### src/rtl/axis_pattern_pkg.sv
// Shared types and helpers for the pattern stream transmitter.
package axis_pattern_pkg;

   typedef enum logic {
      IDLE = 1'b0,
      SEND = 1'b1
   } txState_e;

   localparam logic [15:0] LFSR_TAPS = 16'hB400;

   // One step of the right-shifting Galois LFSR used in pattern mode 1.
   function automatic logic [15:0] lfsr16_next(input logic [15:0] w);
      return (w >> 1) ^ (w[0] ? LFSR_TAPS : 16'h0000);
   endfunction

endpackage

### src/rtl/axis_pattern_tx.sv
// Stream transmitter: sources one packet per start request, with words
// generated either by incrementing or by a 16-bit Galois LFSR.
// All stream outputs decode from registered state, so tready never
// reaches tvalid/tdata combinationally and the hold rule comes for free.
module axis_pattern_tx
   import axis_pattern_pkg::*;
#(
   parameter int                DATA_W = 16,
   parameter int                LEN_W  = 8,
   parameter logic [DATA_W-1:0] SEED   = 16'd5555
) (
   input  logic              clk,
   input  logic              rst,
   input  logic              start,
   input  logic              mode,
   input  logic [DATA_W-1:0] base,
   input  logic [LEN_W-1:0]  pkt_len,
   output logic [DATA_W-1:0] tdata,
   output logic              tvalid,
   input  logic              tready,
   output logic              tlast,
   output logic              busy,
   output logic              done,
   output logic [15:0]       pkt_count
);

   txState_e          state_q;
   logic [DATA_W-1:0] word_q;
   logic [LEN_W-1:0]  remain_q;
   logic              modeSel_q;
   logic              done_q;
   logic [15:0]       pktCount_q;

   logic [DATA_W-1:0] nextWord_d;
   logic [DATA_W-1:0] startWord_d;
   logic              handshake;
   logic              lastWord;

   assign handshake = (state_q == SEND) && tready;
   assign lastWord  = (remain_q == '0);

   // Next pattern word and the first word of a new packet; an all-zero
   // LFSR start would lock up, so SEED stands in for it.
   always_comb begin
      nextWord_d  = word_q + 1'b1;
      startWord_d = base;
      if (modeSel_q) begin
         nextWord_d = lfsr16_next(word_q);
      end
      if (mode && (base == '0)) begin
         startWord_d = SEED;
      end
   end

   // Packet FSM: latch the request in IDLE, advance one word per handshake
   // in SEND, and count/pulse done on the final handshake.
   always_ff @(posedge clk) begin
      if (rst) begin
         state_q    <= IDLE;
         word_q     <= '0;
         remain_q   <= '0;
         modeSel_q  <= 1'b0;
         done_q     <= 1'b0;
         pktCount_q <= '0;
      end else begin
         done_q <= 1'b0;
         case (state_q)
            IDLE: begin
               if (start) begin
                  word_q    <= startWord_d;
                  remain_q  <= pkt_len;
                  modeSel_q <= mode;
                  state_q   <= SEND;
               end
            end
            SEND: begin
               if (handshake) begin
                  word_q <= nextWord_d;
                  if (lastWord) begin
                     state_q    <= IDLE;
                     done_q     <= 1'b1;
                     pktCount_q <= pktCount_q + 16'd1;
                  end else begin
                     remain_q <= remain_q - 1'b1;
                  end
               end
            end
            default: state_q <= IDLE;
         endcase
      end
   end

   assign tdata     = word_q;
   assign tvalid    = (state_q == SEND);
   assign tlast     = (state_q == SEND) && lastWord;
   assign busy      = (state_q == SEND);
   assign done      = done_q;
   assign pkt_count = pktCount_q;

endmodule

### config.mk
export PLATFORM = asap7
export DESIGN_NAME = axis_pattern_tx
export DESIGN_NICKNAME = d
export VERILOG_FILES = /design/src/rtl/axis_pattern_pkg.sv /design/src/rtl/axis_pattern_tx.sv
export SDC_FILE = /design/constraint.sdc
export NUM_CORES = 1
export LEC_CHECK = 0
export BUFFER_PORTS_ARGS = -buffer_cell BUFx2_ASAP7_75t_R
export CAP_MARGIN = 40
export CORE_MARGIN = 1
export CORE_UTILIZATION = 60
export CORNER = TC
export DETAILED_ROUTE_END_ITERATION = 8
export PLACE_DENSITY = 0.88
export SETUP_SLACK_MARGIN = 5.0
export SYNTH_ARGS = -nofsm -noshare
export SYNTH_HDL_FRONTEND = slang
export SYNTH_SLANG_ARGS = --single-unit
### constraint.sdc
# times in ps, capacitances in fF
create_clock -name clk -period 880 [get_ports clk]
set_clock_uncertainty 20 [all_clocks]
set_input_delay 176 -clock clk [delete_from_list [all_inputs] [get_ports clk]]
set_output_delay 176 -clock clk [all_outputs]
set_load 1 [all_outputs]
After elaboration in Yosys (flattened, before gate mapping)
Cells that the tools add are included.
{ "op_classes": {"n_addsub": 3, "eq_ne": 3, "muxes": 15, "n_bitwise": 3, "reduce_logical": 10} }
{ "op_table": {"columns": ["operator", "count"], "rows": [
  ["$mux W16", 5],
  ["$add A16 B1 Y16 const B", 2],
  ["$pmux W16 S2", 1],
  ["$mux W8", 3],
  ["$logic_not A16 Y1", 1],
  ["$pmux W8 S2", 1],
  ["$xor A15 B16 Y16", 1],
  ["$logic_not A8 Y1", 1],
  ["$sub A8 B1 Y8 const B", 1],
  ["$reduce_and A3 Y1", 2],
  ["$mux W1", 4],
  ["$ne A2 B2 Y1 const B", 2],
  ["$reduce_and A2 Y1", 2],
  ["$logic_and A1 B1 Y1", 3],
  ["$reduce_or A3 Y1", 1],
  ["$ne A2 B1 Y1 const B", 1],
  ["$not A1 Y1", 2],
  ["$pmux W1 S2", 1]
]} }
{ "word_totals": {"ff_bits": 43, "word_cells": 40} }

Depth between registers and ports, before layout
Gate-level depths: netlist (run 1).
{ "depth": {"depth_word": 5, "ltp_mapped": 8, "ltp_nobuf": 6} }

Worst setup path before layout (run 1)
OpenSTA, ideal clock, no wires.
{ "synth_path": {"path_type": "input-to-reg", "startpoint": "input base[3]", "endpoint": "register word_q[0], in the netlist tdata[0]", "setup_ps": 21.6, "arrival_time_ps": 359.5, "t_required_ps": 838.4, "path_slack_ps": 478.9, "path_stages": 6, "path_buffers": 1, "path_cell_list": "OR4x1 -> OR5x1 -> OA21x2 -> BUFx2 -> AO221x1 -> AOI21x1"} }
{ "synth_between": {"elab_chain_cells": 5} }
{ "synth_rtl": {"columns": ["element", "line", "rtl"], "rows": [
  ["from (decl)", "axis_pattern_tx.sv:16", "input logic [DATA_W-1:0] base,"],
  ["$logic_not A16 Y1", "axis_pattern_tx.sv:50", "if (mode && (base == '0)) begin"],
  ["$logic_and A1 B1 Y1", "axis_pattern_tx.sv:50", null],
  ["$mux W16", "axis_pattern_tx.sv:50", null],
  ["$mux W16", "axis_pattern_tx.sv:69", "if (start) begin"],
  ["$pmux W16 S2", "axis_pattern_tx.sv:67", "case (state_q)"],
  ["to (signal assigned)", "axis_pattern_tx.sv:70", "word_q <= startWord_d;"],
  ["to (signal assigned)", "axis_pattern_tx.sv:78", "word_q <= nextWord_d;"],
  ["to (decl)", "axis_pattern_tx.sv:28", "logic [DATA_W-1:0] word_q;"]
]} }
No other way between the ends. The select of a mux whose other input is x is not followed.
A chain may end at the register's enable or synchronous reset.

Worst setup path in the final report (run 1)
{ "layout_path": {"startpoint": "register state_q, in the netlist busy", "endpoint": "output busy"} }
{ "layout_lines": {"columns": ["element", "line", "rtl"], "rows": [
  ["from (decl)", "axis_pattern_tx.sv:27", "txState_e state_q;"],
  ["from (signal assigned)", "axis_pattern_tx.sv:59", "state_q <= IDLE;"],
  ["from (signal assigned)", "axis_pattern_tx.sv:73", "state_q <= SEND;"],
  ["from (signal assigned)", "axis_pattern_tx.sv:80", "state_q <= IDLE;"],
  ["to (decl)", "axis_pattern_tx.sv:22", "output logic busy,"]
]} }
No word-level cell between the ends.

==> results of run 1 <==
## area by class of cell
class,instances,area [µm²],area share
Inverter,58,2.55,0.0530
Multi-Input combinational cell,236,25.5,0.530
Sequential cell,43,12.5,0.260
Tap cell,62,1.81,0.0375
Clock buffer,8,1.08,0.0224
Timing Repair Buffer,64,4.67,0.0968
## how the worst min path moves through the flow
| stage | from | endpoint | slack (ps) | cells after the start |
|---|---|---|---|---|
| after floorplan | pkt_count[14] | pkt_count[14] | 42 | 1 |
| after global placement | pkt_count[14] | pkt_count[14] | 46 | 1 |
| after detailed placement | pkt_count[14] | pkt_count[14] | 46 | 1 |
| after CTS | pkt_count[14] | pkt_count[14] | 46 | 1 |
| after global routing | pkt_count[14] | pkt_count[14] | 50 | 1 |
| final | pkt_count[14] | pkt_count[14] | 45 | 1 |
## cells in the mapped netlist
library cell / n / area (µm²)
AO32x1_ASAP7_75t_R: 12 / 1.40
AOI221x1_ASAP7_75t_R: 1 / 0.204
NOR2x1_ASAP7_75t_R: 12 / 1.05
XNOR2x2_ASAP7_75t_R: 8 / 1.28
OR5x2_ASAP7_75t_R: 1 / 0.131
OA211x2_ASAP7_75t_R: 12 / 1.40
AND5x1_ASAP7_75t_R: 4 / 0.467
AO22x1_ASAP7_75t_R: 2 / 0.262
OAI21x1_ASAP7_75t_R: 10 / 1.17
OR4x1_ASAP7_75t_R: 12 / 1.22
NAND3x2_ASAP7_75t_R: 1 / 0.292
OR3x1_ASAP7_75t_R: 22 / 1.92
BUFx3_ASAP7_75t_R: 1 / 0.0875
OAI22x1_ASAP7_75t_R: 1 / 0.146
INVx2_ASAP7_75t_R: 1 / 0.0583
AO221x1_ASAP7_75t_R: 4 / 0.583
OR2x2_ASAP7_75t_R: 6 / 0.525
BUFx6f_ASAP7_75t_R: 6 / 0.875
NOR3x1_ASAP7_75t_R: 1 / 0.160
OR5x1_ASAP7_75t_R: 6 / 0.700
BUFx2_ASAP7_75t_R: 19 / 1.39
NAND2x1_ASAP7_75t_R: 17 / 1.49
OA21x2_ASAP7_75t_R: 14 / 1.43
AOI22x1_ASAP7_75t_R: 2 / 0.292
AOI211x1_ASAP7_75t_R: 5 / 0.875
OR4x2_ASAP7_75t_R: 2 / 0.233
AND3x1_ASAP7_75t_R: 10 / 0.875
XNOR2x1_ASAP7_75t_R: 5 / 0.875
DFFHQNx1_ASAP7_75t_R: 43 / 12.5
AND4x1_ASAP7_75t_R: 3 / 0.306
INVx1_ASAP7_75t_R: 57 / 2.49
AO21x1_ASAP7_75t_R: 21 / 1.84
AND3x2_ASAP7_75t_R: 3 / 0.306
AOI21x1_ASAP7_75t_R: 8 / 0.933
XOR2x2_ASAP7_75t_R: 4 / 0.642
OR2x4_ASAP7_75t_R: 1 / 0.117
NAND3x1_ASAP7_75t_R: 2 / 0.321
AND2x2_ASAP7_75t_R: 24 / 2.10
## stage by stage
stage / total power, mW / util / hold WS [ps] / setup WS [ps] / cells
finish: 0.154 / 0.683 / 45.3 / 333 / 471
floorplan: 0.107 / - / 42.2 / 479 / 363
global route: 0.158 / 0.683 / 49.8 / 316 / 471
global placement: 0.113 / 0.668 / 46.1 / 401 / 463
CTS: 0.154 / 0.683 / 45.7 / 336 / 471
detailed placement: 0.113 / 0.668 / 45.8 / 398 / 463
## critical path, delay by kind of cell, from the launching register on
kind     cells  cell delay, ps
flops        1             153
buf+inv      2             138
## routing by layer
layer	up-vias	GRT usage
M1	1341	-
M2	1821	0.222
M3	256	0.215
M4	33	0.0312
M5	0	0.0249
M6	0	0
M7	-	0
## logic make-up (layout without fill, tap and decap cells)
| group | count (synthesis) | count (layout) | share of synthesized area |
|---|---|---|---|
| buffers and inverters | 84 | 130 | 0.114 |
| xor gates and xnor gates | 17 | 17 | 0.0651 |
| AOI/OAI and AO/OA | 92 | 92 | 0.245 |
| DFF | 43 | 43 | 0.292 |
| and+or+nand+nor | 127 | 127 | 0.284 |
## flip-flops by register name, indices dropped and copies added, names as in the netlist
| signal | cells |
|---|---|
| done | 1 |
| modeSel_q | 1 |
| tdata | 16 |
| pkt_count | 16 |
| remain_q | 8 |
| busy | 1 |
## power by group through the flow
stage	Sequential (mW)	Clock (mW)	Combinational [mW]
global route	0.0712	0.0442	0.0421
floorplan	0.0697	0	0.0374
CTS	0.0707	0.0426	0.0402
global placement	0.0732	0	0.0396
finish	0.0708	0.0428	0.0404
detailed placement	0.0733	0	0.0400
==> results by stage, run 1 <==
Run status:
- The flow ran to the end, and the final reports show no timing, DRC or antenna violations.

Worst setup path:
- The arrival time of the worst setup path is roughly 350 ps.
- The reg-to-reg endpoint is remain_q[0].
- STA puts the critical path data required time at just under 700 ps.
- The critical path launch point type is a flop.
- The slowest stage of the critical path belongs to the cell DFFHQNx1_ASAP7_75t_R.
- Traced cell by cell, the critical path runs through INVx1, BUFx2.
- The worst setup path is of the reg -> out kind.
- The critical path ends at busy.
- The critical path starts at busy.
- The delay contributed by the slowest stage of the critical path is 153 ps.
- The cell count of the worst reg-to-reg path is 5.
- STA classifies the critical path endpoint as an output port.
- The largest fanout of any net on the critical path is 31.
- The startpoint identified for the worst register-to-register timing path is busy.
- The setup check on the worst reg-to-reg path leaves a slack of around 430 ps.

Logic synthesis:
- Averaged over all synthesized cells, the footprint is around 0.12 µm².
- The number of nets in the synthesized netlist is 392.
- The number of instances in the synthesized netlist is 363.
- The netlist uses 38 different library cells.
- The share of the yosys chip area belonging to registers is 0.292.
- The mapped cell area is 43.0 µm².
- The synthesized flop and latch total is 43.
- For this run, the number of Yosys warnings is 1.

Clock network:
- TritonCTS built the clock tree.
- The CTS clock-pin slew for the worst setup and hold paths is 43 ps.
- The maximum level of the CTS H-tree is 2.
- The clock network latency to the later pin of the worst-skew pair is 56 ps.
- The setup fix buffers added after clock tree synthesis is 0.
- The hold buffer count at CTS is 0.
- The CTS root buffer is BUFx2_ASAP7_75t_R.
- The number of buffers created by CTS is 5.
- The maximum clock insertion buffer count is 2.
- The number of gates resized after CTS was 0.
- The clock net sink count is between 40 and 50.

Route:
- The antenna violation net count after detailed routing is 0.
- After detailed routing, the total wire length is approximately 920 µm.
- The first-pass iteration count of the detailed router is 4.
- The total number of vias is about 3500.
- After detailed routing, the number of vias per cell comes to 7.33.
- The detailed router finished its first iteration with 66 violations.
- After detailed routing, the average wire length per cell comes to 1.95 µm.
- For this run, design rule violations remaining after detail routing come to 0.
- The routed length on M2 is ~320 µm.
- The sum of M4 wire segment lengths after detailed routing is 102 µm.
- The highest routing layer actually used is M5.
- The routed length on M3 is between 400 and 500 µm.

Power:
- The worst-case IR drop observed on VDD is 1.15 mV.
- Of the total power, the share spent switching nets is 0.305.
- Summed over all nets, the switching power comes to ~0.047 mW.
- The cell area power density is around 3200 nW/µm².
- The share of total power dissipated in sequential elements is 0.460.
- Of the total power, combinational logic draws 0.262.
- The share of total power dissipated in the clock network is 0.278.
- The cell-internal power is between 0.1 and 0.15 mW.
- Summed over all cells, the static leakage comes to between 40 and 50 nW.

Placement:
- Summed over all nets, the half-perimeter wirelength after detailed placement is slightly below 700 µm.
- Summing all placed instances gives a cell area of about 47 µm².
- The number of buffer cells added on primary ports is between 60 and 70.
- Routability-driven placement finished with a final weighted congestion of 0.551.

Timing:
- Setup repair after global routing left no endpoint under its margin.
- Measured against its own limit, the worst slew margin works out to 0.302.
- The final sum of negative setup slack is 0 ps.
- The final setup violation count is 0.
- The top achievable clock speed is roughly 1800 MHz.
- The count of final max-slew check failures is 0.
- The worst path needs about 550 ps of the cycle, external delays included.
- The transition at the pin with the smallest max-transition slack is around 220 ps.
- The number of hold-slack violations in the final timing report is 0.
- The share of the cycle needed by the critical path after routing is 0.622.

Floorplanning:
- The overall die width is between 10 and 15 µm.
- The height of the chip is approximately 10 µm.
- Row generation in the floorplan step produced 31 rows.
- In this run the standard cell core region covers between 70 and 80 µm².
- The I/O pin total is 65.
- The floorplan step defined a die boundary enclosing approximately 110 µm².
- For this configuration, the core starts out at a cell density of 0.610.

Cells and area:
- After filler insertion, the fill cell instance count of the layout stands at 384.
- The layout overhead on the synthesized area is 12.1%.
- The library cell used most frequently in the layout, excluding fill and tap cells, is BUFx2_ASAP7_75t_R.
- The library cells used most frequently in the layout, excluding fill and tap cells, are 70 x BUFx2_ASAP7_75t_R, 57 x INVx1_ASAP7_75t_R, 43 x DFFHQNx1_ASAP7_75t_R, 24 x AND2x2_ASAP7_75t_R, 22 x OR3x1_ASAP7_75t_R.
- In the final layout, the share of cells above drive strength 1 is 0.364.
- The final net count is about 440.
- The number of antenna diodes in the final layout is 0.
- After routing the design area is a little under 50 µm².

Min path:
- The kind of path behind the tightest hold check is reg -> reg.

Global routing:
- Entering global routing, the biggest net connects 35 pins.
- The first-pass GRT wire length is ~1500 µm.
- The number of global-route vias before repair is between 3000 and 4000.
- The all-layer global routing usage is 0.102.
- For this run the aggregate overflow at the end of global routing stands at 0.

Flow run:
- Across the run, the number of max-cap violations was 0.
(Power assumes the default switching activity.)
==> inputs of run 2 (changes only) <==
Settings changed: CORE_UTILIZATION 60 to 51, PLACE_DENSITY 0.88 to 0.8.
Clock period 880 ps to 490 ps, I/O delays scaled along.
==> run 2 against run 1 <==
Net effect:
- register-to-register slack lost 290 ps
- count of clock-buffer cells in the layout is the same
- combinational power grew 87%
- sequential power grew 75%
- final cell count grew 1.7%
- clock power grew 33%
- flip-flop and latch count is the same
- critical path depth grew 2
- worst hold slack lost 4.4 ps
- total power grew 67%
- largest cell class unchanged
- highest routed layer unchanged
==> results by stage, run 2 (same netlist as run 1, synthesis figures left out) <==
Run status:
- The run finished with clean final reports.

Cells and area:
- The cell area after layout is 48.3 µm² (+0.21%).
- The final net count is 441 (+0.92%).
- The layout overhead on the synthesized area is 12.3%.
- The top cell types in the final layout, fill and taps aside, are 71 x BUFx2_ASAP7_75t_R, 57 x INVx1_ASAP7_75t_R, 43 x DFFHQNx1_ASAP7_75t_R, 24 x AND2x2_ASAP7_75t_R, 22 x OR3x1_ASAP7_75t_R.
- The antenna diode count is 0 (unchanged).
- The ratio of cells with drive above 1 in the final layout was 0.370 (+0.00616).
- The commonest non-fill, non-tap cell in the layout is BUFx2_ASAP7_75t_R.
- The non-filler instance count after layout is 479 (+1.7%).

Worst setup path:
- The arrival time of the worst setup path is 296 ps (-55 ps).
- The endpoint identified for the worst register-to-register timing path is remain_q[0].
- The cell count of the worst reg-to-reg path is 6 (+1).
- The startpoint of the lowest-slack register-to-register path is busy.
- The worst endpoint required time is 372 ps (-312 ps).
- The setup slack of the worst register-to-register path is 138 ps (-290 ps).
- The worst setup path is launched from a flop.
- The critical path ends at tlast.
- The category of the worst setup path capture point is an output port.
- The critical path class is reg -> out.
- The largest fanout of any net on the critical path is 12 (-61%).
- The start point of the critical path is remain_q[1].

Route:
- The detailed-route wire length is 928 µm (+1.2%).
- The routed length on M2 is 346 µm (+7.5%).
- The violation count after the first detailed-route iteration came to 133 (+100%).
- The routed length on M3 was 449 µm (-3.2%).
- The post-detailed-route via-to-cell ratio is 7.16 (-2.2%).
- The sum of M4 wire segment lengths after detailed routing is 96 µm (-5.9%).
- The antenna violation net count after detailed routing is 0 (unchanged).
- The DRC violations left is 0 (unchanged).
- The average wire length per cell after detail routing was 1.94 µm (-0.49%).
- The total number of vias was 3431 (-0.58%).
- The first-pass iteration count of the detailed router is 3 (-1).

Floorplanning:
- The standard-cell row count is 33 (+6.5%).
- The starting utilization of the core area is 0.529 (-0.0810).
- The height of the chip was 11.2 µm (+6.9%).
- The core box area is 81.3 µm² (+15%).
- The overall die width was 11.2 µm (+6.9%).
- The I/O pin total is 65 (unchanged).
- The floorplan die area was 125 µm² (+14%).

Timing:
- The count of final max-slew check failures is 0 (unchanged).
- The final sum of negative setup slack is 0 ps (unchanged).
- The number of hold-slack violations in the final timing report was 0 (unchanged).
- The top achievable clock speed is 2420 MHz.
- The share of the cycle needed by the critical path after routing is 0.845.
- The worst relative slew slack is 0.478 (+0.176).
- Setup repair after global routing left no endpoint under its margin.
- For the finished layout, the period the worst path requires is slightly above 400 ps.
- The final setup violation count is 0 (unchanged).
- The final worst setup slack is 76.1 ps (-257 ps).
- The transition at the pin with the smallest max-transition slack is 167 ps (-56.3 ps).

Global routing:
- The first-pass GRT wire length is 1490 µm (+1.2%).
- The all-layer global routing usage came to 0.0912 (-0.0111).
- The largest net degree at the start of global routing came to 32 (-8.6%).
- The number of global-route vias before repair is 3195 (-2.7%).
- The overall overflow remaining after global route is 0 (unchanged).

Power:
- The switching power as a share of total power is 0.321 (+0.0161).
- The leakage power is 41.5 nW (-0.44%).
- The cell-internal power is 0.174 mW (+63%).
- The cell area power density is 5320 nW/µm² (+66%).
- The switching power total is 0.0825 mW (+76%).
- The sequential group share of total power is 0.484 (+0.024).
- The share of total power in the clock network came to 0.222 (-0.056).
- The combinational power share is 0.295 (+0.033).
- The worst vdd rail ir drop is 1.44 mV (+26%).

Clock network:
- The maximum level of the CTS H-tree came to 2 (unchanged).
- The CTS clock-pin slew for the worst setup and hold paths is 40 ps (-3 ps).
- The number of buffers created by CTS is 5 (unchanged).
- The maximum clock insertion buffer count is 2 (unchanged).
- The hold buffer count at CTS came to 0 (unchanged).
- The CTS root buffer is BUFx2_ASAP7_75t_R.
- The clock net sink count is 43 (unchanged).
- The setup fix buffers added after clock tree synthesis is 0 (unchanged).
- The number of gates resized after cts is 0 (unchanged).
- TritonCTS built the clock tree.
- The clock network latency to the later pin of the worst-skew pair is 55 ps (about the same).

Min path:
- In this run the worst hold path is classified as in -> reg.

Placement:
- The cell area reported after detailed placement was 47.6 µm² (+0.99%).
- The number of cells after detailed placement is 471 (+1.7%).
- The number of buffer cells added on primary ports is 64 (unchanged).
- The post-DP HPWL is 699 µm (+1.6%).
- The worst slack after detailed placement was 145 ps (-253 ps).
- The final weighted congestion in routability-driven placement came to 0.567 (+3.0%).

Flow run:
- The count of max-cap constraint violations is 0 (unchanged).
-- run 2: changes by cell type in the layout (fill, tap and decap cells not counted) --
cell	change
BUFx2_ASAP7_75t_R	+1
BUFx24_ASAP7_75t_R	-1
BUFx3_ASAP7_75t_R	+4
-- run 2: how the worst min path moves through the flow --
stage / start / to / slack (ps) / cells after the start
global route: pkt_len[6] / remain_q[6] / 39 / 3
finish: pkt_len[6] / remain_q[6] / 41 / 3
floorplan: pkt_count[14] / pkt_count[14] / 42 / 1
global placement: pkt_count[6] / pkt_count[6] / 46 / 1
CTS: pkt_len[6] / remain_q[6] / 40 / 3
detailed placement: pkt_count[6] / pkt_count[6] / 48 / 1
-- run 2: final cells by class --
type	count	area, µm²
timing repair buffer	68	5.02
tap	66	1.92
inverter	58	2.55
multi-input combinational	236	25.5
sequential	43	12.5
clock buffer	8	0.714
fill	460	33.0
-- run 2: critical path: stages, from the launching register on --
cell and delay (ps):
DFFHQNx1_ASAP7_75t_R 88, NAND3x2_ASAP7_75t_R 22, OR5x2_ASAP7_75t_R 68, INVx2_ASAP7_75t_R 31, BUFx2_ASAP7_75t_R 28
-- run 2: metrics by stage --
stage	total power [mW]	utilization	hold WS, ps
final	0.257	0.594	40.9
after global placement	0.203	0.585	45.7
after global routing	0.264	0.594	38.9
after floorplan	0.192	-	42.2
after CTS	0.256	0.594	39.5
after detailed placement	0.204	0.585	47.8
-- run 2: power by group through the flow --
| stage | Sequential [mW] | Clock [mW] | Combinational [mW] |
|---|---|---|---|
| after floorplan | 0.125 | 0 | 0.0672 |
| after global placement | 0.129 | 0 | 0.0747 |
| after detailed placement | 0.129 | 0 | 0.0753 |
| after CTS | 0.124 | 0.0566 | 0.0756 |
| after global routing | 0.125 | 0.0593 | 0.0794 |
| final | 0.124 | 0.0569 | 0.0757 |
-- run 2: routing by layer --
layer,global-route usage,vias up,share of wire
M4,0.0273,45,0.10
M5,0.0256,0,0.038
M1,-,1347,-
M2,0.210,1829,0.37
M6,0,0,0
M7,0,-,0
M3,0.180,210,0.48
==> inputs of run 3 (changes only) <==
Clock period 490 ps to 370 ps, I/O delays scaled along.
==> run 3 against run 2 <==
Net effect:
- design area up 4.2%
- sequential share of layout area down 0.94 points
- clock power up 120%
- flip-flop and latch count unchanged
- worst hold slack worse by 26 ps
- combinational power up 44%
- global-route usage up 0.17 points
- wire length up 1.1%
- die area unchanged
- final cell count up 2.9%
==> results by stage, run 3 (same netlist as run 1, synthesis figures left out) <==
Run status:
- The run finished with clean final reports.

Timing:
- The worst relative slew slack is 0.650 (+0.172).
- The clock period minus final worst setup slack is 352 ps.
- The transition at the pin with the smallest max-transition slack came to 112 ps (-55.0 ps).
- The count of final max-slew check failures came to 0 (unchanged).
- The final setup violation count is 0 (unchanged).
- Dividing the final minimum period by the clock period gives 0.951.
- The number of hold-slack violations in the final timing report is 0 (unchanged).
- The final sum of negative setup slack is 0 ps (unchanged).
- Setup repair after global routing left no endpoint under its margin.
- The top achievable clock speed is approximately 2800 MHz.

Cells and area:
- The ratio of cells with drive above 1 in the final layout was 0.400 (+0.0300).
- In the layout the commonest cells are 69 x BUFx2_ASAP7_75t_R, 57 x INVx1_ASAP7_75t_R, 39 x DFFHQNx1_ASAP7_75t_R, 24 x AND2x2_ASAP7_75t_R, 22 x OR3x1_ASAP7_75t_R.
- Compared with the post-synthesis result, the final layout area differs by 17.1%.
- The antenna diode count is 0 (unchanged).
- The fill cell instance count of the final layout is 457 (-0.65%).
- The final net count is 455 (+3.2%).
- The commonest non-fill, non-tap cell in the layout is BUFx2_ASAP7_75t_R.

Global routing:
- The M2 routing resource usage after global routing is 0.213 (+0.00301).
- The largest net degree at the start of global routing is 18 (-44%).
- The fraction of M4 tracks used by global routing was 0.0312 (+0.00390).
- The routing usage on M3 came to 0.182 (+0.00175).
- The all-layer global routing usage was 0.0929 (+0.00172).
- The overall overflow remaining after global route is 0 (unchanged).
- The layer with the highest usage after global routing is M2.
- The number of global-route vias before repair is 3293 (+3.1%).
- The first-pass GRT wire length came to 1510 µm (+1.2%).

Clock network:
- The CTS clock-pin slew for the worst setup and hold paths was 44 ps (+3 ps).
- The maximum clock insertion buffer count was 2 (unchanged).
- The clock network latency to the later pin of the worst-skew pair is 57 ps (+2 ps).
- The maximum level of the CTS H-tree came to 2 (unchanged).
- The clock net sink count is 43 (unchanged).
- The cell sitting at the root of the clock tree is a BUFx2_ASAP7_75t_R.
- TritonCTS built the clock tree.
- The hold buffer count at CTS is 0 (unchanged).
- The number of buffers created by CTS is 5 (unchanged).

Power:
- The worst vdd rail ir drop is 2.06 mV (+43%).
- The cell area power density is 7950 nW/µm² (+49%).
- The leakage power is 45.0 nW (+8.6%).
- The overall power after layout is 0.400 mW (+56%).

Worst setup path:
- The critical path class is reg -> out.
- The slowest stage of the critical path is the DFFHQNx2_ASAP7_75t_R cell.
- The largest fanout of any net on the critical path came to 5 (-7).
- The delay contributed by the slowest stage of the critical path is 77 ps (-12 ps).
- The worst endpoint required time is 276 ps (-96 ps).
- The signal on the critical path passes through NAND3x2, OR5x2, INVx4, BUFx2.
- The arrival time of the worst setup path is 258 ps (-38 ps).
- The critical path launch point type is a flop.
- STA classifies the critical path endpoint as an output port.

Flow run:
- The count of max-cap constraint violations was 0 (unchanged).

Placement:
- The number of buffer cells added on primary ports is 64 (unchanged).
- The final weighted congestion in routability-driven placement is 0.564 (-0.56%).
- The post-DP HPWL came to 701 µm (+0.33%).

Floorplanning:
- The height of the chip is 11.2 µm (unchanged).
- The standard-cell row count was 33 (unchanged).
- The starting utilization of the core area was 0.529 (unchanged).
- The I/O pin total is 65 (unchanged).
- The core box area was 81.3 µm² (unchanged).
- The floorplan die area is 125 µm² (unchanged).
- The overall die width is 11.2 µm (unchanged).

Route:
- The total number of vias is 3493 (+1.8%).
- The average wire length per cell after detail routing is 1.90 µm (-1.8%).
- The first-pass iteration count of the detailed router came to 3 (unchanged).
- The detailed-route wire length is 938 µm (+1.1%).
- The antenna violation net count after detailed routing is 0 (unchanged).
- The violation count after the first detailed-route iteration is 75 (-44%).
- The DRC violations left is 0 (unchanged).
- The post-detailed-route via-to-cell ratio was 7.09 (-1.1%).

Min path:
- The kind of path behind the tightest hold check is in -> reg.
[run 3: critical path, delay by kind of cell, from the launching register on]
kind / cells / cell delay, ps
buffers and inverters: 2 / 36
flip-flops: 1 / 77
AND/OR/NAND/NOR: 2 / 86
[run 3: final timing paths]
kind	from	end	slack (ps)	cells past startpoint
setup reg to reg	pkt_count[5]	pkt_count[10]	44	5
hold / removal	pkt_len[6]	remain_q[6]	15	3
hold reg to reg	pkt_count[14]	pkt_count[14]	46	1
setup / recovery	remain_q[2]	tlast	18	4
[run 3: power by group]
| group | switching (mW) | internal [mW] | total (mW) |
|---|---|---|---|
| Combinational | 0.0531 | 0.0563 | 0.109 |
| Clock | 0.0489 | 0.0785 | 0.127 |
| Sequential | 0.0134 | 0.150 | 0.163 |
| Total | 0.115 | 0.285 | 0.400 |
[run 3: what timing repair did]
action / CTS / global route
endpoints found under the setup margin: 1 / 1
setup buffers: 3 / 5
gates cloned: 0 / 0
gates resized for setup: 5 / 1
[run 3: layer usage]
layer	share of wire	wire length, µm
M7	0	0
M6	0	0
M5	0.038	36
M4	0.14	130
M3	0.46	434
M2	0.36	336
[run 3: area by class of cell]
class                           instances  area [µm²]  area share
Clock buffer                            8        1.44      0.0287
Tap cell                               66        1.92      0.0382
Sequential cell                        43        12.6       0.250
Inverter                               58        2.58      0.0513
Multi-Input combinational cell        236        25.5       0.508
Timing Repair Buffer                   82        6.24       0.124
[run 3: through the flow]
step	cell area [µm²]	instances	hold slack, ps	util	setup slack [ps]
detailed placement	48.1	477	46.2	0.592	37.7
CTS	49.9	488	12.7	0.613	5.09
global route	50.3	493	10.2	0.619	11.5
floorplan	43.0	363	42.2	-	68.1
global placement	48.1	477	45.8	0.592	42.9
finish	50.3	493	14.6	0.619	18.2
